$ cat src/rtl/mem_arbiter.sv
// Two-requester round-robin arbiter in front of a single memory port.
// Accepts in IDLE, holds the request in ISSUE until mem_ready or timeout, then answers in RESP.
module mem_arbiter #(
  parameter int WIDTH      = 8,
  parameter int ADDR_WIDTH = 6,
  parameter int TIMEOUT    = 15
) (
  input  logic                  clk,
  input  logic                  rst,
  input  logic                  req_valid_0,
  input  logic                  req_valid_1,
  output logic                  req_ready_0,
  output logic                  req_ready_1,
  input  logic                  req_wr_rd_0,
  input  logic                  req_wr_rd_1,
  input  logic [ADDR_WIDTH-1:0] req_addr_0,
  input  logic [ADDR_WIDTH-1:0] req_addr_1,
  input  logic [WIDTH-1:0]      req_wdata_0,
  input  logic [WIDTH-1:0]      req_wdata_1,
  output logic                  rsp_valid_0,
  output logic                  rsp_valid_1,
  output logic                  rsp_err_0,
  output logic                  rsp_err_1,
  output logic [WIDTH-1:0]      rsp_rdata_0,
  output logic [WIDTH-1:0]      rsp_rdata_1,
  output logic                  mem_valid,
  input  logic                  mem_ready,
  output logic                  mem_wr_rd,
  output logic [ADDR_WIDTH-1:0] mem_addr,
  output logic [WIDTH-1:0]      mem_wdata,
  input  logic [WIDTH-1:0]      mem_rdata,
  output logic                  busy
);

  typedef enum logic [1:0] {IDLE, ISSUE, RESP} state_t;
  localparam logic [7:0] TO_LIMIT = 8'(TIMEOUT);

  state_t                state, state_nxt;
  logic                  pri;       // requester that wins a tie
  logic                  gnt;       // requester owning the current transaction
  logic                  lat_wr;
  logic [ADDR_WIDTH-1:0] lat_addr;
  logic [WIDTH-1:0]      lat_wdata;
  logic [WIDTH-1:0]      rdata_q;
  logic                  err_q;
  logic [7:0]            cnt;

  logic accept, win, hs, tmo;

  assign win    = req_valid_1 && (!req_valid_0 || pri);
  assign accept = (state == IDLE) && (req_valid_0 || req_valid_1) && !rst;
  assign hs     = (state == ISSUE) && mem_ready;
  assign tmo    = (state == ISSUE) && !mem_ready && (cnt == TO_LIMIT);

  always_ff @(posedge clk) begin
    if (rst) begin
      state     <= IDLE;
      pri       <= 1'b0;
      gnt       <= 1'b0;
      lat_wr    <= 1'b0;
      lat_addr  <= '0;
      lat_wdata <= '0;
      rdata_q   <= '0;
      err_q     <= 1'b0;
      cnt       <= '0;
    end else begin
      state <= state_nxt;
      if (accept) begin
        gnt       <= win;
        pri       <= ~win;
        lat_wr    <= win ? req_wr_rd_1 : req_wr_rd_0;
        lat_addr  <= win ? req_addr_1  : req_addr_0;
        lat_wdata <= win ? req_wdata_1 : req_wdata_0;
        err_q     <= 1'b0;
        cnt       <= '0;
      end else if (hs) begin
        rdata_q <= lat_wr ? '0 : mem_rdata;
        cnt     <= '0;
      end else if (tmo) begin
        rdata_q <= '0;
        err_q   <= 1'b1;
      end else if (state == ISSUE) begin
        cnt <= cnt + 8'd1;
      end
    end
  end

  always_comb begin
    state_nxt = state;
    case (state)
      IDLE:    if (accept)    state_nxt = ISSUE;
      ISSUE:   if (hs || tmo) state_nxt = RESP;
      RESP:                   state_nxt = IDLE;
      default:                state_nxt = IDLE;
    endcase
  end

  // Every output is forced to zero when unqualified so nothing stale leaks out.
  always_comb begin
    req_ready_0 = accept && !win;
    req_ready_1 = accept && win;
    busy        = (state != IDLE);
    mem_valid   = (state == ISSUE);
    mem_wr_rd   = mem_valid && lat_wr;
    mem_addr    = mem_valid ? lat_addr : '0;
    mem_wdata   = (mem_valid && lat_wr) ? lat_wdata : '0;
    rsp_valid_0 = (state == RESP) && !gnt;
    rsp_valid_1 = (state == RESP) && gnt;
    rsp_err_0   = rsp_valid_0 && err_q;
    rsp_err_1   = rsp_valid_1 && err_q;
    rsp_rdata_0 = rsp_valid_0 ? rdata_q : '0;
    rsp_rdata_1 = rsp_valid_1 ? rdata_q : '0;
  end

endmodule

$ cat config.mk
export PLATFORM = ihp-sg13g2
export DESIGN_NAME = mem_arbiter
export DESIGN_NICKNAME = d
export VERILOG_FILES = /design/src/rtl/mem_arbiter.sv
export SDC_FILE = /design/constraint.sdc
export NUM_CORES = 1
export LEC_CHECK = 0
export BUFFER_PORTS_ARGS = -buffer_cell sg13g2_buf_2
export CAP_MARGIN = 20
export CORE_MARGIN = 20
export CORE_UTILIZATION = 27
export DETAILED_ROUTE_END_ITERATION = 8
export SETUP_SLACK_MARGIN = 0.15
export SYNTH_ARGS = -nofsm -noshare
export SYNTH_HDL_FRONTEND = slang
export SYNTH_SLANG_ARGS = --single-unit
$ cat constraint.sdc
create_clock -name clk -period 0.8 [get_ports clk]
set_input_delay 0.12 -clock clk [delete_from_list [all_inputs] [get_ports clk]]
set_output_delay 0.12 -clock clk [all_outputs]
set_load 0.01 [all_outputs]
$ cat ihp-sg13g2_excerpts/config.mk
# Excerpt of ihp-sg13g2/config.mk
# The design's config.mk overrides what is set with ?=.
export DONT_USE_CELLS += \
sg13g2_lgcp_1 \
sg13g2_sighold \
sg13g2_slgcp_1 \
sg13g2_dfrbp_2
export IO_PLACER_V ?= Metal2
export IO_PLACER_H ?= Metal3
export MIN_ROUTING_LAYER    ?= Metal2
export MAX_ROUTING_LAYER    ?= Metal5
$ cat ihp-sg13g2_excerpts/tech.lef
# Excerpt of ihp-sg13g2/lef/sg13g2_tech.lef
LAYER Metal2
  TYPE ROUTING ;
  DIRECTION VERTICAL ;
  PITCH 0.48 ;
  WIDTH 0.20 ;
END Metal2
LAYER Metal3
  TYPE ROUTING ;
  DIRECTION HORIZONTAL ;
  PITCH 0.42 ;
  WIDTH 0.20 ;
END Metal3
LAYER Metal4
  TYPE ROUTING ;
  DIRECTION VERTICAL ;
  PITCH 0.48 ;
  WIDTH 0.20 ;
END Metal4
LAYER Metal5
  TYPE ROUTING ;
  DIRECTION HORIZONTAL ;
  PITCH 0.42 ;
  WIDTH 0.20 ;
END Metal5
# Excerpt of ihp-sg13g2/lef/sg13g2_stdcell.lef
SITE CoreSite
  CLASS CORE ;
  SIZE 0.48 BY 3.78 ;
END CoreSite
$ cat ihp-sg13g2_excerpts/setRC.tcl
# Excerpt of ihp-sg13g2/setRC.tcl
# kohm/um and pF/um, for estimates until the routed wires are extracted.
set_layer_rc -layer Metal2 -resistance 2.53519E-03 -capacitance 1.69121E-04
set_layer_rc -layer Metal3 -resistance 1.54329E-03 -capacitance 1.82832E-04
set_layer_rc -layer Metal4 -resistance 6.31424E-04 -capacitance 1.66454E-04
set_layer_rc -layer Metal5 -resistance 6.84051E-04 -capacitance 8.57431E-05
set_wire_rc -signal -resistance 2.07259E-03 -capacitance 1.73072E-04
set_wire_rc -clock -resistance 2.48603E-03 -capacitance 1.44812E-04
$ cat ihp-sg13g2_excerpts/cells.lib
/* Parts of the Liberty data used for synthesis and timing (excerpt, values as in the source).
   Cells: for some kinds of gate, the type with the most instances after synthesis of run 1. Some
   cells of the worst setup path after layout of run 1 are included. Delay tables are given for some
   arcs of that path, cut to the rows and columns near its slews and loads. Of an arc's conditions,
   only those that set its delay on the path are kept. Other cells, attributes and tables are
   omitted. */
/* ihp-sg13g2/lib/sg13g2_stdcell_typ_1p20V_25C.lib */
library (sg13g2_stdcell_typ_1p20V_25C) {
  delay_model : table_lookup;
  capacitive_load_unit (1,pf);
  leakage_power_unit : "1pW";
  time_unit : "1ns";
  voltage_unit : "1V";
  nom_temperature : 25;
  nom_voltage : 1.2;
  operating_conditions (sg13g2_stdcell_typ_1p20V_25C) {
    process : 1;
    temperature : 25;
    voltage : 1.2;
  }
  lu_table_template (TIMING_DELAY_7x7ds1) {
    variable_1 : input_net_transition;
    variable_2 : total_output_net_capacitance;
  }
  cell (sg13g2_a221oi_1) {
    area : 14.5152;
    pin (Y) {
      direction : "output";
      function : "!((A1*A2)+(B1*B2)+C1)";
      timing () {
        related_pin : "C1";
        timing_sense : negative_unate;
        timing_type : combinational;
        when : "(!A1 * !A2 * B1 * !B2)";
        cell_fall (TIMING_DELAY_7x7ds1) {
          index_1 ("0.0186, 0.0966");
          index_2 ("0.001, 0.0234");
          values ( \
            "0.0251661, 0.0766591", \
            "0.0502462, 0.123242" \
          );
        }
      }
    }
    pin (A1) {
      direction : "input";
      capacitance : 0.00296655;
    }
    pin (A2) {
      direction : "input";
      capacitance : 0.00300247;
    }
    pin (B1) {
      direction : "input";
      capacitance : 0.00292453;
    }
    pin (B2) {
      direction : "input";
      capacitance : 0.00302059;
    }
    pin (C1) {
      direction : "input";
      capacitance : 0.0028559;
    }
  }
  cell (sg13g2_and2_1) {
    area : 9.072;
    cell_leakage_power : 137.61;
    pin (X) {
      direction : "output";
      function : "(A*B)";
    }
    pin (A) {
      direction : "input";
      capacitance : 0.00254256;
    }
    pin (B) {
      direction : "input";
      capacitance : 0.00253612;
    }
  }
  cell (sg13g2_and4_1) {
    area : 14.5152;
    pin (X) {
      direction : "output";
      function : "(A*B*C*D)";
      timing () {
        related_pin : "C";
        timing_sense : positive_unate;
        timing_type : combinational;
        cell_rise (TIMING_DELAY_7x7ds1) {
          index_1 ("0.0186, 0.0966");
          index_2 ("0.001, 0.0234");
          values ( \
            "0.135677, 0.218892", \
            "0.163985, 0.247489" \
          );
        }
      }
    }
    pin (A) {
      direction : "input";
      capacitance : 0.00236977;
    }
    pin (B) {
      direction : "input";
      capacitance : 0.00249579;
    }
    pin (C) {
      direction : "input";
      capacitance : 0.00249119;
    }
    pin (D) {
      direction : "input";
      capacitance : 0.00249915;
    }
  }
  cell (sg13g2_buf_1) {
    area : 7.2576;
    pin (X) {
      direction : "output";
      function : "A";
      timing () {
        related_pin : "A";
        timing_sense : positive_unate;
        timing_type : combinational;
        cell_rise (TIMING_DELAY_7x7ds1) {
          index_1 ("0.0186, 0.0966");
          index_2 ("0.001, 0.0234");
          values ( \
            "0.0497009, 0.115315", \
            "0.0829743, 0.149228" \
          );
        }
      }
    }
    pin (A) {
      direction : "input";
      capacitance : 0.00226339;
    }
  }
  cell (sg13g2_buf_2) {
    area : 9.072;
    pin (X) {
      direction : "output";
      function : "A";
      timing () {
        related_pin : "A";
        timing_sense : positive_unate;
        timing_type : combinational;
        cell_rise (TIMING_DELAY_7x7ds1) {
          index_1 ("0.0186, 0.0966, 0.174");
          index_2 ("0.001, 0.0468");
          values ( \
            "0.0560683, 0.126202", \
            "0.0935084, 0.164723", \
            "0.117733, 0.190429" \
          );
        }
      }
    }
    pin (A) {
      direction : "input";
      capacitance : 0.00261926;
    }
  }
  cell (sg13g2_buf_8) {
    area : 23.5872;
    pin (X) {
      direction : "output";
      function : "A";
      timing () {
        related_pin : "A";
        timing_sense : positive_unate;
        timing_type : combinational;
        cell_rise (TIMING_DELAY_7x7ds1) {
          index_1 ("0.0186, 0.0966, 0.174");
          index_2 ("0.001, 0.1872");
          values ( \
            "0.0558704, 0.128711", \
            "0.0936785, 0.167695", \
            "0.118276, 0.194256" \
          );
        }
      }
    }
    pin (A) {
      direction : "input";
      capacitance : 0.00856578;
    }
  }
  cell (sg13g2_dfrbpq_1) {
    area : 48.9888;
    cell_leakage_power : 510.516;
    pin (Q) {
      direction : "output";
      function : "IQ";
    }
    pin (CLK) {
      direction : "input";
      capacitance : 0.00276968;
    }
    pin (D) {
      direction : "input";
      capacitance : 0.00141962;
    }
    pin (RESET_B) {
      direction : "input";
      capacitance : 0.00508666;
    }
    ff (IQ,IQN) {
      clear : "RESET_B'";
      clocked_on : "CLK";
      next_state : "D";
    }
  }
  cell (sg13g2_dfrbpq_2) {
    area : 50.8032;
    pin (Q) {
      direction : "output";
      function : "IQ";
      timing () {
        related_pin : "CLK";
        timing_sense : non_unate;
        timing_type : rising_edge;
        cell_fall (TIMING_DELAY_7x7ds1) {
          index_1 ("0.0186, 0.0966");
          index_2 ("0.001, 0.0468");
          values ( \
            "0.166796, 0.229169", \
            "0.204373, 0.266674" \
          );
        }
      }
    }
    pin (CLK) {
      direction : "input";
      capacitance : 0.00277906;
    }
    pin (D) {
      direction : "input";
      capacitance : 0.00142328;
    }
    pin (RESET_B) {
      direction : "input";
      capacitance : 0.00513072;
    }
    ff (IQ,IQN) {
      clear : "RESET_B'";
      clocked_on : "CLK";
      next_state : "D";
    }
  }
  cell (sg13g2_nor2_1) {
    area : 7.2576;
    pin (Y) {
      direction : "output";
      function : "!(A+B)";
      timing () {
        related_pin : "B";
        timing_sense : negative_unate;
        timing_type : combinational;
        cell_rise (TIMING_DELAY_7x7ds1) {
          index_1 ("0.0186, 0.0966");
          index_2 ("0.001, 0.0234");
          values ( \
            "0.0354437, 0.167884", \
            "0.0583183, 0.203188" \
          );
        }
      }
    }
    pin (A) {
      direction : "input";
      capacitance : 0.00304068;
    }
    pin (B) {
      direction : "input";
      capacitance : 0.00291906;
    }
  }
  cell (sg13g2_o21ai_1) {
    area : 9.072;
    cell_leakage_power : 126.64;
    pin (Y) {
      direction : "output";
      function : "!((A1+A2)*B1)";
    }
    pin (A1) {
      direction : "input";
      capacitance : 0.00337155;
    }
    pin (A2) {
      direction : "input";
      capacitance : 0.0033406;
    }
    pin (B1) {
      direction : "input";
      capacitance : 0.00320963;
    }
  }
}
The excerpt's cells in the synthesized netlist of run 1
- instances and area (cell ; number ; area of all instances (µm²)):
    dfrbpq_1 ; 36 ; 1763.6
    and2_1 ; 36 ; 326.6
    o21ai_1 ; 34 ; 308.4
    nor2_1 ; 11 ; 79.8
    buf_1 ; 7 ; 50.8
    buf_2 ; 4 ; 36.3
    buf_8 ; 3 ; 70.8
    a221oi_1 ; 3 ; 43.5
    and4_1 ; 3 ; 43.5
    types not in the excerpt (23) ; 99 ; 1028.8
    total ; 236 ; 3752.2

Cell delays on the worst setup path of the routed design of run 1
Loads are pin plus wire capacitance. Wire resistance can move a delay away from a plain table lookup.
- kind: reg-to-reg
- launch clock arrival: 0.2197 ns
- arc by arc (cell ; pins ; edge in and out ; wire delay to the input (ns) ; input slew (ns) ; fanout ; load (pF) ; cell delay (ns)):
    dfrbpq_2 ; CLK to Q ; rise to fall ; 0.0000 ; 0.0388 ; 4 ; 0.0142 ; 0.1945
    buf_2 ; A to X ; fall to fall ; 0.0001 ; 0.0349 ; 1 ; 0.0100 ; 0.0808
    nor2_2 ; B to Y ; fall to rise ; 0.0002 ; 0.0283 ; 2 ; 0.0134 ; 0.0723
    buf_2 ; A to X ; rise to rise ; 0.0002 ; 0.0729 ; 2 ; 0.0102 ; 0.0964
    buf_1 ; A to X ; rise to rise ; 0.0001 ; 0.0339 ; 1 ; 0.0036 ; 0.0638
    buf_2 ; A to X ; rise to rise ; 0.0000 ; 0.0250 ; 2 ; 0.0162 ; 0.0822
    buf_8 ; A to X ; rise to rise ; 0.0003 ; 0.0432 ; 3 ; 0.0290 ; 0.0786
    buf_8 ; A to X ; rise to rise ; 0.0006 ; 0.0282 ; 2 ; 0.0074 ; 0.0630
    and4_1 ; C to X ; rise to rise ; 0.0001 ; 0.0178 ; 1 ; 0.0092 ; 0.1659
    a221oi_1 ; C1 to Y ; rise to fall ; 0.0002 ; 0.0609 ; 1 ; 0.0076 ; 0.0574
    nor2_1 ; B to Y ; fall to rise ; 0.0001 ; 0.0912 ; 1 ; 0.0022 ; 0.0643
- data arrival time: 1.2407 ns
- required time: 0.8996 ns
- setup slack: -0.3410 ns

==> results of run 1 <==
-- routing by layer --
layer   up-vias  global-route usage, %  wire length, um
Metal1     1223                      -                -
Metal2     1032                   12.8             5640
Metal3       29                   9.53             4690
Metal4        0                      0              148
Metal5        -                      0                0
-- final timing paths --
kind                                       startpoint                        to  slack, ns  cells after the start
worst min register to register     err_q$_SDFFE_PP0P_        err_q$_SDFFE_PP0P_       0.32                      2
worst max-delay path            state[1]$_SDFFE_PP0P_  lat_addr[1]$_SDFFE_PP0P_      -0.34                     10
worst max register to register  state[1]$_SDFFE_PP0P_  lat_addr[1]$_SDFFE_PP0P_      -0.34                     10
worst min-delay path                     mem_rdata[0]   rdata_q[0]$_SDFFE_PP0P_       0.06                      3
-- sequential cells by signal (all words and copies together), names as in the netlist --
name and cells:
lat_wr 1, rdata_q 8, lat_addr 6, state 2, cnt 8, lat_wdata 8, gnt 1, err_q 1
pri 1
-- cell type report --
type / count / area, um2
multi-input combinational: 177 / 1910
sequential: 36 / 1780
clock buffer: 12 / 152
clock inverter: 4 / 21.8
fill: 813 / 7060
timing repair buffer: 173 / 2110
inverter: 5 / 38.1
tie: 36 / 261
-- layout by cell type, fill, tap and decap left out, types with 2 or more instances in the layout --
| cell type | netlist | layout |
|---|---|---|
| buf_2 | 4 | 88 |
| buf_1 | 7 | 49 |
| tiehi | 1 | 36 |
| o21ai_1 | 34 | 34 |
| and2_1 | 36 | 32 |
| buf_8 | 3 | 28 |
| dfrbpq_1 | 36 | 27 |
| a21oi_1 | 26 | 17 |
| buf_4 | 3 | 15 |
| nand3b_1 | 12 | 12 |
| nor2_1 | 11 | 10 |
| nor3_2 | 2 | 10 |
| a21oi_2 | 1 | 10 |
| nand2_2 | 0 | 9 |
| dfrbpq_2 | 0 | 9 |
| inv_1 | 4 | 7 |
| buf_16 | 0 | 5 |
| nor2b_2 | 1 | 4 |
| and2_2 | 0 | 4 |
| and3_1 | 4 | 4 |
| nor2_2 | 2 | 3 |
| and4_1 | 3 | 3 |
| a221oi_1 | 3 | 3 |
| nand4_1 | 3 | 3 |
| xor2_1 | 3 | 3 |
| nand2b_2 | 2 | 2 |
| inv_4 | 0 | 2 |
| nand2b_1 | 2 | 2 |
| nand2_1 | 11 | 2 |
| or4_1 | 2 | 2 |
| nand3_1 | 2 | 2 |
| nor2b_1 | 5 | 2 |
-- synth_stat cells, drive strengths merged --
master / number
nand2b: 4
dfrbpq: 36
nor2: 13
buf: 17
nor2b: 6
nand2: 11
tiehi: 1
and3: 4
or4: 2
a21o: 1
a221oi: 3
nand3: 2
o21ai: 34
and4: 4
a21oi: 27
nor4: 1
nor3: 11
nand3b: 12
xor2: 3
nand4: 3
inv: 5
and2: 36
-- repair_timing --
item / in CTS / in global routing
setup endpoints to repair: 75 / 75
gates cloned: 0 / 0
hold endpoints to repair: 0 / 0
resized for setup: 33 / 52
setup buffers: 18 / 14
pin swaps: 15 / 23
-- stage by stage --
step	power [uW]	util, %
floorplan	2990	-
global placement	3240	39.1
detailed placement	3250	39.1
CTS	4310	42.8
global route	4680	47.0
finish	4500	47.0
-- logic make-up (layout without fill, tap and decap cells) --
kind of cell | count (synthesis) | in the layout | share of synthesized area (%)
XOR/XNOR | 3 | 3 | 1.16
flip-flops | 36 | 36 | 47.0
AND/OR/NAND/NOR | 109 | 109 | 29.1
buffers and inverters | 22 | 194 | 6.14
other | 1 | 36 | 0.193
AO/OA/AOI/OAI | 65 | 65 | 16.4
-- power by group through the flow --
stage	Clock [uW]	Sequential, uW	Combinational [uW]
2_1_floorplan	0	2640	353
4_1_cts	965	2620	719
6_report	931	2620	949
5_1_grt	1030	2630	1010
3_5_place_dp	0	2650	600
3_3_place_gp	0	2650	592
-- worst register-to-register path, stage delays in order (launching register included) --
cell and delay (ns):
dfrbpq_2 0.19, buf_2 0.08, nor2_2 0.07, buf_2 0.10, buf_1 0.06, buf_2 0.08, buf_8 0.08, buf_8 0.06
and4_1 0.17, a221oi_1 0.06, nor2_1 0.06
==> impl_metrics.tcl, run 1 <==
set metrics [dict create \
    worstSetupPathType "flop to flop" \
    core_um2 13300 \
    drive_above_1_share_pct 43.1 \
    path_clk_slew_ns 0.04 \
    areaGrowthSynthToFinish_pct 67.2 \
    place_hpwl_um 7770 \
    root_buffer "buf_4" \
    grt_max_degree 9 \
    route.detailed.drc 0 \
    p_per_area_nw_per_um2 718 \
    timing.slew.headroom_pct 90.7 \
    viasPerCell 5.16 \
    place_congestion 0.593 \
    drt_iter0_markers 89 \
    holdCritPathClass "primary input to flop" \
    finalInstanceArea_um2 6270 \
    violations "negative setup slack" \
    ys_warn_count 1 \
    cts_tree "done" \
    yosysUniqueCellTypes 32 \
    drt_wl_total_um 10500 \
    cts_buffers 9 \
    place_area_um2 5210 \
    syn_inst 236 \
    hold_viol 0 \
    die_w_um 158 \
    p_int_uw 3610 \
    status "complete, but fails checks" \
    cp_max_fo 4 \
    final_nets 481 \
    clock_path_buffers 2 \
    fin_tns_setup_ns -17.42 \
    track_usage_pct 5.51 \
    seq_power_share_pct 58.2 \
    netSwitchingPower_uw 897 \
    fin_ws_ns -0.341 \
    fp.dieH_um 158 \
    pre_cts_ws_ns -0.121 \
    rsz0062_at_grt "true" \
    worst_setup_path_end_kind "flop" \
    vias 2284 \
    grt_pass1_wl_um 15100 \
    cts_sinks 36 \
    die_area_um2 24900 \
    synth-seq-area-share_pct 47.0 \
    drt_first_pass_iters 4 \
    critPathSlowestCell "dfrbpq_2" \
    clkPwrFrac_pct 20.7 \
    power_frac_comb_pct 21.1 \
    crit_family "buffers and inverters" \
    synth_area_um2 3750 \
    ios 82 \
    taps 0 \
    drv_fanout 0 \
    grt-ovfl-total 0 \
    drv_slew 0 \
    cp_cell_sequence "buf_2 -> nor2_2 -> buf_2 -> buf_1 -> buf_2 -> buf_8 -> buf_8 -> and4_1 -> a221oi_1 -> nor2_1" \
    initial_core_util_pct 28.1 \
    avgSynthCellArea_um2 15.9 \
    synthTopCellsByArea "dfrbpq_1 (47%), and2_1 (8.7%), o21ai_1 (8.2%)" \
    fp-row-count 30 \
    clock_latency_ns 0.23 \
    maxCapViolations 0 \
    port-buffer-count 81 \
    wire_per_inst_um 23.7 \
    n_antenna_cell 0 \
    timing.fmax_mhz 876 \
    leakage_uw 0.488 \
    cp.buffers_inverters 6 \
    final_cells 443 \
    fin_crit_sh_pct 143 \
    clock_skew_ns 0.00754 \
    setup_viol 74 \
    place_inst 395 \
    antenna_found_initial 0 \
    crit_arrival_ns 1.24 \
    crit_top_cell "buf_2" \
    yosysTopAreaCellShare_pct 47.0 \
    required_ns 0.90 \
    p_sw_share_pct 19.9 \
    synth_largest_area_cell "dfrbpq_1" \
    synth-seq-cells 36 \
    htreeDepth 3 \
    ir_worst_vdd_mv 13.7 \
    hold-worst-slack_ns 0.0632 \
    worst_slew_pin_slew_ns 0.232 \
    post-route-min-period_ns 1.14 \
    drtAntennaViolNets 0 \
    max_stage_delay_ns 0.19 \
    start_kind "flop" \
    cts_hold_buffers 0 \
    grt_pass1_vias 2345 \
]
(Power assumes the default switching activity.)
==> inputs of run 2 (changes only) <==
--- a/config.mk
+++ b/config.mk
@@ -5,6 +5,7 @@
 export SDC_FILE = /design/constraint.sdc
 export NUM_CORES = 1
 export LEC_CHECK = 0
+export ABC_AREA = 1
 export BUFFER_PORTS_ARGS = -buffer_cell sg13g2_buf_2
 export CAP_MARGIN = 20
 export CORE_MARGIN = 20
==> run 2 against run 1 <==
Net effect: the flow still finishes with violations (negative setup slack); design area down 0.81%; critical path depth unchanged; routed wire length down 0.62%; sequential power about the same; register-to-register slack better by 0.02 ns; fmax up 1.8%; first-iteration DRC count down 35%; non-clock buffer count up 1; global-route usage down 0.18 points; critical path type unchanged; critical endpoint is now cnt[0]$_SDFFE_PP0P_.
==> impl_metrics.tcl, run 2 <==
set metrics [dict create \
    holdCritPathClass "primary input to flop" \
    final_common_cell "buf_2" \
    crit_arrival_ns 1.23 \
    fin_ws_ns -0.321 \
    synth_largest_area_cell "dfrbpq_1" \
    synth_most_common_cell "dfrbpq_1" \
    fp.dieH_um 159 \
    ios 82 \
    status "complete, but fails checks" \
    place_congestion 0.577 \
    post-route-min-period_ns 1.12 \
    violations "negative setup slack" \
    drt_first_pass_iters 4 \
    synth-seq-area-share_pct 46.1 \
    hold_viol 0 \
    r2r-start "state[0]$_SDFFE_PP0P_" \
    top_regs "cnt (8), lat_wdata (8), rdata_q (8)" \
    syn_inst 266 \
    yosysTopAreaCellShare_pct 46.1 \
    fp-row-count 30 \
    cts_tree "done" \
    htreeDepth 3 \
    synth.top_cells.by_count "dfrbpq_1 (36), nor2b_1 (29), inv_1 (26), nand2_1 (26), nor2_1 (25)" \
    p_per_area_nw_per_um2 736 \
    timing.fmax_mhz 892 \
    yosysUniqueCellTypes 27 \
    viasPerCell 4.71 \
    antenna_found_initial 0 \
    die_area_um2 25300 \
    areaGrowthSynthToFinish_pct 62.7 \
    worst_slew_pin_slew_ns 0.210 \
    ff2ff_setup_slack_ns -0.32 \
    setup_viol 75 \
    maxCapViolations 0 \
    synth_area_um2 3820 \
    worstSetupPathType "flop to flop" \
    r2r_end "cnt[0]$_SDFFE_PP0P_" \
    dr_wl_metal4_um 240 \
    root_buffer "buf_4" \
    cts_sinks 36 \
    vias 2256 \
    grt-ovfl-total 0 \
    wire_per_inst_um 21.7 \
    final_cell_mix "buf_2 (101), buf_1 (52), tiehi (36)" \
    rsz0062_at_grt "true" \
    fin_util_pct 46.3 \
    final_cells 479 \
    cts_buffers 9 \
    final_nets 517 \
    drv_slew 0 \
    cts_hold_buffers 0 \
    drive_above_1_share_pct 47.8 \
    place_inst 433 \
    track_usage_pct 5.32 \
    drtAntennaViolNets 0 \
    drt_iter0_markers 58 \
    n_antenna_cell 0 \
    grt_pass1_wl_um 15200 \
    clock_path_buffers 2 \
    fin_crit_sh_pct 140 \
    path_clk_slew_ns 0.04 \
    ir_worst_vdd_mv 15.8 \
    start_kind "flop" \
    worst_setup_path_end_kind "flop" \
    initial_core_util_pct 28.4 \
    leakage_uw 0.486 \
    place_hpwl_um 7780 \
    taps 0 \
    synthTopCellsByArea "dfrbpq_1 (46%), nor2b_1 (6.9%), a21oi_1 (5.0%)" \
    port-buffer-count 81 \
    hold-path-endpoint "rdata_q[4]$_SDFFE_PP0P_" \
    synth-seq-cells 36 \
    core_um2 13400 \
    r2r.worst_path.cells 10 \
    route.detailed.drc 0 \
    wl_metal3_um 4520 \
    ys_warn_count 1 \
    grt_pass1_vias 2403 \
    die_w_um 159 \
    avgSynthCellArea_um2 14.4 \
    required_ns 0.91 \
    min_path_cells 3 \
    ys.flop_type "dfrbpq_1" \
    grt_max_degree 9 \
    cp_max_fo 4 \
    clock_skew_ns 0.00490 \
    timing.slew.headroom_pct 91.6 \
    drt_wl_total_um 10400 \
    drt-metal2-wl_um 5650 \
    min-delay-start "mem_rdata[4]" \
    drv_fanout 0 \
    clock_latency_ns 0.23 \
]
==> run 2: changes by cell type after synthesis, moves of 12 or more <==
cell      delta
nor2b_1     +24
inv_1       +22
and2_1      -21
o21ai_1     -17
nand2_1     +15
nor2_1      +14
nand2_2     +13
nand3b_1    -12
==> run 2: cell type report <==
| type | instances | area (um2) |
|---|---|---|
| clock inverter | 4 | 21.8 |
| tie | 36 | 261 |
| inverter | 28 | 192 |
| sequential | 36 | 1770 |
| clock buffer | 12 | 152 |
| multi-input combinational | 189 | 1950 |
| timing repair buffer | 174 | 1870 |
| fill | 862 | 7220 |
==> run 2: worst max-delay path by stage <==
stage	from	to	cells past startpoint
6_report	state[0]$_SDFFE_PP0P_	cnt[0]$_SDFFE_PP0P_	10
5_1_grt	state[0]$_SDFFE_PP0P_	cnt[0]$_SDFFE_PP0P_	10
4_1_cts	state[0]$_SDFFE_PP0P_	rsp_rdata_1[2]	6
3_5_place_dp	state[0]$_SDFFE_PP0P_	cnt[7]$_SDFFE_PP0P_	8
3_3_place_gp	cnt[2]$_SDFFE_PP0P_	cnt[0]$_SDFFE_PP0P_	8
2_1_floorplan	cnt[0]$_SDFFE_PP0P_	cnt[0]$_SDFFE_PP0P_	7
==> run 2: layer usage <==
layer	track usage, %	share of wire [%]	vias up
Metal5	0	0	-
Metal4	0.160	2.3	0
Metal3	8.89	43	44
Metal2	12.7	54	955
Metal1	-	-	1257
==> run 2: through the flow <==
stage	hold WS [ns]	power, uW	setup WS (ns)	TNS [ns]	instance area, um2
6_report	0.0662	4580	-0.321	-18.26	6220
3_5_place_dp	0.292	3360	-0.194	-8.98	5320
3_3_place_gp	0.289	3340	-0.163	-7.34	5320
2_1_floorplan	0.231	3050	-0.0616	-1.42	4140
4_1_cts	0.0604	4440	-0.291	-17.74	5930
5_1_grt	0.0525	4780	-0.405	-23.60	6220
==> run 2: critical path: stages, from the launching register on <==
cell      delay, ns
dfrbpq_2       0.21
inv_2          0.04
nor2_2         0.09
buf_2          0.11
buf_8          0.08
nand4_1        0.13
buf_2          0.12
buf_2          0.08
nand3_1        0.05
nand2_1        0.05
nor2_1         0.05
==> run 2: logic make-up (layout without fill, tap and decap cells) <==
logic type                after synthesis  in the layout  share of synthesized area, %
AOI/OAI and AO/OA                      50             50                          13.5
xor gates and xnor gates                2              2                         0.759
buffers and inverters                  40            218                          8.02
DFF                                    36             36                          46.1
other                                   1             36                         0.190
and+or+nand+nor                       137            137                          31.4
==> run 2: timing repair <==
action | CTS | global route
pin swaps | 15 | 11
resized for setup | 56 | 40
setup endpoints to repair | 75 | 75
setup buffers | 23 | 7
==> run 2: where the power goes <==
| group | switching, uW | internal, uW |
|---|---|---|
| logic | 454 | 575 |
| registers | 44.3 | 2580 |
| clock network | 459 | 469 |
| total | 957 | 3620 |
==> inputs of run 3 (changes only) <==
--- a/config.mk
+++ b/config.mk
@@ -6,11 +6,11 @@
 export NUM_CORES = 1
 export LEC_CHECK = 0
 export ABC_AREA = 1
-export BUFFER_PORTS_ARGS = -buffer_cell sg13g2_buf_2
 export CAP_MARGIN = 20
 export CORE_MARGIN = 20
 export CORE_UTILIZATION = 27
 export DETAILED_ROUTE_END_ITERATION = 8
+export DONT_BUFFER_PORTS = 1
 export SETUP_SLACK_MARGIN = 0.15
 export SYNTH_ARGS = -nofsm -noshare
 export SYNTH_HDL_FRONTEND = slang
==> run 3 against run 2 <==
Net effect: the flow finishes with violations (negative hold slack, negative setup slack); final cell count down 21%; flip-flop and latch count unchanged; combinational power down 28%; global-route usage down 0.58 points; hold slack worse by 0.12 ns; sequential share of layout area up 5.9 points; critical endpoint is now mem_wdata[6].
==> impl_metrics.tcl, run 3 (same netlist as run 2, synthesis figures left out) <==
set metrics [dict create \
    wire_per_inst_um 22.9 \
    seq_power_share_pct 61.3 \
    fp.dieH_um 159 \
    drt-metal2-wl_um 4360 \
    drt_iter0_markers 44 \
    drt_first_pass_iters 4 \
    cts_buffers 9 \
    start_kind "flop" \
    dr_wl_metal4_um 111 \
    final_common_cell "buf_1" \
    drt_wl_total_um 8690 \
    clock_path_buffers 2 \
    holdCritPathClass "primary input to flop" \
    rsz0062_at_grt "true" \
    initial_core_util_pct 28.4 \
    wl_metal3_um 4220 \
    top_layer_used "Metal4" \
    taps 0 \
    ir_worst_vdd_mv 5.99 \
    place_congestion 0.589 \
    status "complete, but fails checks" \
    die_area_um2 25300 \
    hold_viol 23 \
    fp-row-count 30 \
    place_hpwl_um 7220 \
    final_cells 380 \
    ios 82 \
    p_sw_share_pct 20.0 \
    place_inst 346 \
    route.detailed.drc 0 \
    port-buffer-count 0 \
    cts_sinks 36 \
    power_frac_comb_pct 17.2 \
    post-route-min-period_ns 1.04 \
    fin_crit_sh_pct 130 \
    final_nets 418 \
    hold-worst-slack_ns -0.0583 \
    maxCapViolations 0 \
    htreeDepth 3 \
    vias 1844 \
    track_usage_pct 4.75 \
    drv_slew 0 \
    crit_family "buffers and inverters" \
    leakage_uw 0.540 \
    die_w_um 159 \
    clock_skew_ns 0.00588 \
    worst_slew_pin_slew_ns 0.180 \
    max_stage_delay_ns 0.20 \
    final_cell_mix "buf_1 (43), tiehi (36), dfrbpq_1 (32)" \
    grt_max_degree 26 \
    fin_util_pct 38.4 \
    viasPerCell 4.85 \
    cp_max_fo 4 \
    fin_ws_ns -0.241 \
    grt_pass1_wl_um 13200 \
    required_ns 0.68 \
    root_buffer "buf_4" \
    path_clk_slew_ns 0.04 \
    drv_fanout 0 \
    p_int_uw 3420 \
    antenna_found_initial 0 \
    top_regs "cnt (8), lat_wdata (8), rdata_q (8)" \
    cts_tree "done" \
    timing.slew.headroom_pct 92.8 \
    p_per_area_nw_per_um2 829 \
    areaGrowthSynthToFinish_pct 34.9 \
    violations "negative hold slack, negative setup slack" \
    cp.buffers_inverters 3 \
    clkPwrFrac_pct 21.5 \
    critPathSlowestCell "dfrbpq_2" \
    n_antenna_cell 0 \
    crit_arrival_ns 0.92 \
    worst_setup_path_end_kind "output port" \
    timing.fmax_mhz 961 \
    setup_viol 75 \
    core_um2 13400 \
    worstSetupPathType "flop to output port" \
    grt-ovfl-total 0 \
    drtAntennaViolNets 0 \
    cp_cell_sequence "buf_1 -> nor2_2 -> buf_8 -> nand2_2 -> buf_4 -> nor2b_2" \
    grt_pass1_vias 1957 \
    drive_above_1_share_pct 33.7 \
    clock_latency_ns 0.23 \
    netSwitchingPower_uw 855 \
]
[run 3: cell types whose count changed in the layout (fill, tap and decap cells not counted), moves of 3 or more]
cell / change
buf_4: +3
nand2_1: +6
nand2_2: -6
buf_1: -9
a21oi_1: +4
buf_2: -84
a21oi_2: -4
buf_8: -8
[run 3: path summary, 6_finish.rpt]
kind,startpoint,endpoint,slack [ns],cells past startpoint
worst max-delay path,state[1]$_SDFFE_PP0P_,mem_wdata[6],-0.24,6
worst min-delay path,rst,lat_wdata[3]$_SDFFE_PP0P_,-0.06,1
worst max register to register,state[1]$_SDFFE_PP0P_,rdata_q[4]$_SDFFE_PP0P_,-0.24,8
worst min register to register,rdata_q[7]$_SDFFE_PP0P_,rdata_q[7]$_SDFFE_PP0P_,0.30,2
[run 3: through the flow]
| stage | instance area, um2 | total power (uW) | setup TNS, ns | hold slack [ns] | setup WS, ns |
|---|---|---|---|---|---|
| 2_1_floorplan | 4140 | 3050 | -1.42 | 0.231 | -0.0616 |
| 3_3_place_gp | 4550 | 3220 | -4.95 | 0.191 | -0.155 |
| 3_5_place_dp | 4560 | 3240 | -7.24 | 0.191 | -0.349 |
| 4_1_cts | 5070 | 4290 | -15.52 | -0.0634 | -0.273 |
| 5_1_grt | 5160 | 4480 | -20.10 | -0.0659 | -0.332 |
| 6_report | 5160 | 4280 | -14.63 | -0.0583 | -0.241 |
[run 3: what timing repair did]
item / 4_1_cts / 5_1_grt
setup buffers: 14 / 4
pin swaps: 9 / 7
endpoints found under the hold margin: 23 / 23
resized for setup: 52 / 11
endpoints found under the setup margin: 75 / 75
[run 3: layer usage]
layer	track usage (%)	up-vias
Metal1	-	1064
Metal2	11.1	760
Metal3	8.20	20
Metal4	0	0
Metal5	0	-
[run 3: power groups by stage]
stage	Clock [uW]	Combinational [uW]	Sequential [uW]
2_1_floorplan	0	406	2640
3_3_place_gp	0	570	2650
3_5_place_dp	0	585	2650
4_1_cts	963	705	2620
5_1_grt	1040	814	2630
6_report	918	737	2620
[run 3: area by class of cell]
class	count	area [um2]
timing repair buffer	75	855
sequential	36	1770
multi-input combinational	189	1900
clock buffer	12	152
tie	36	261
inverter	28	198
fill	889	8290
clock inverter	4	21.8
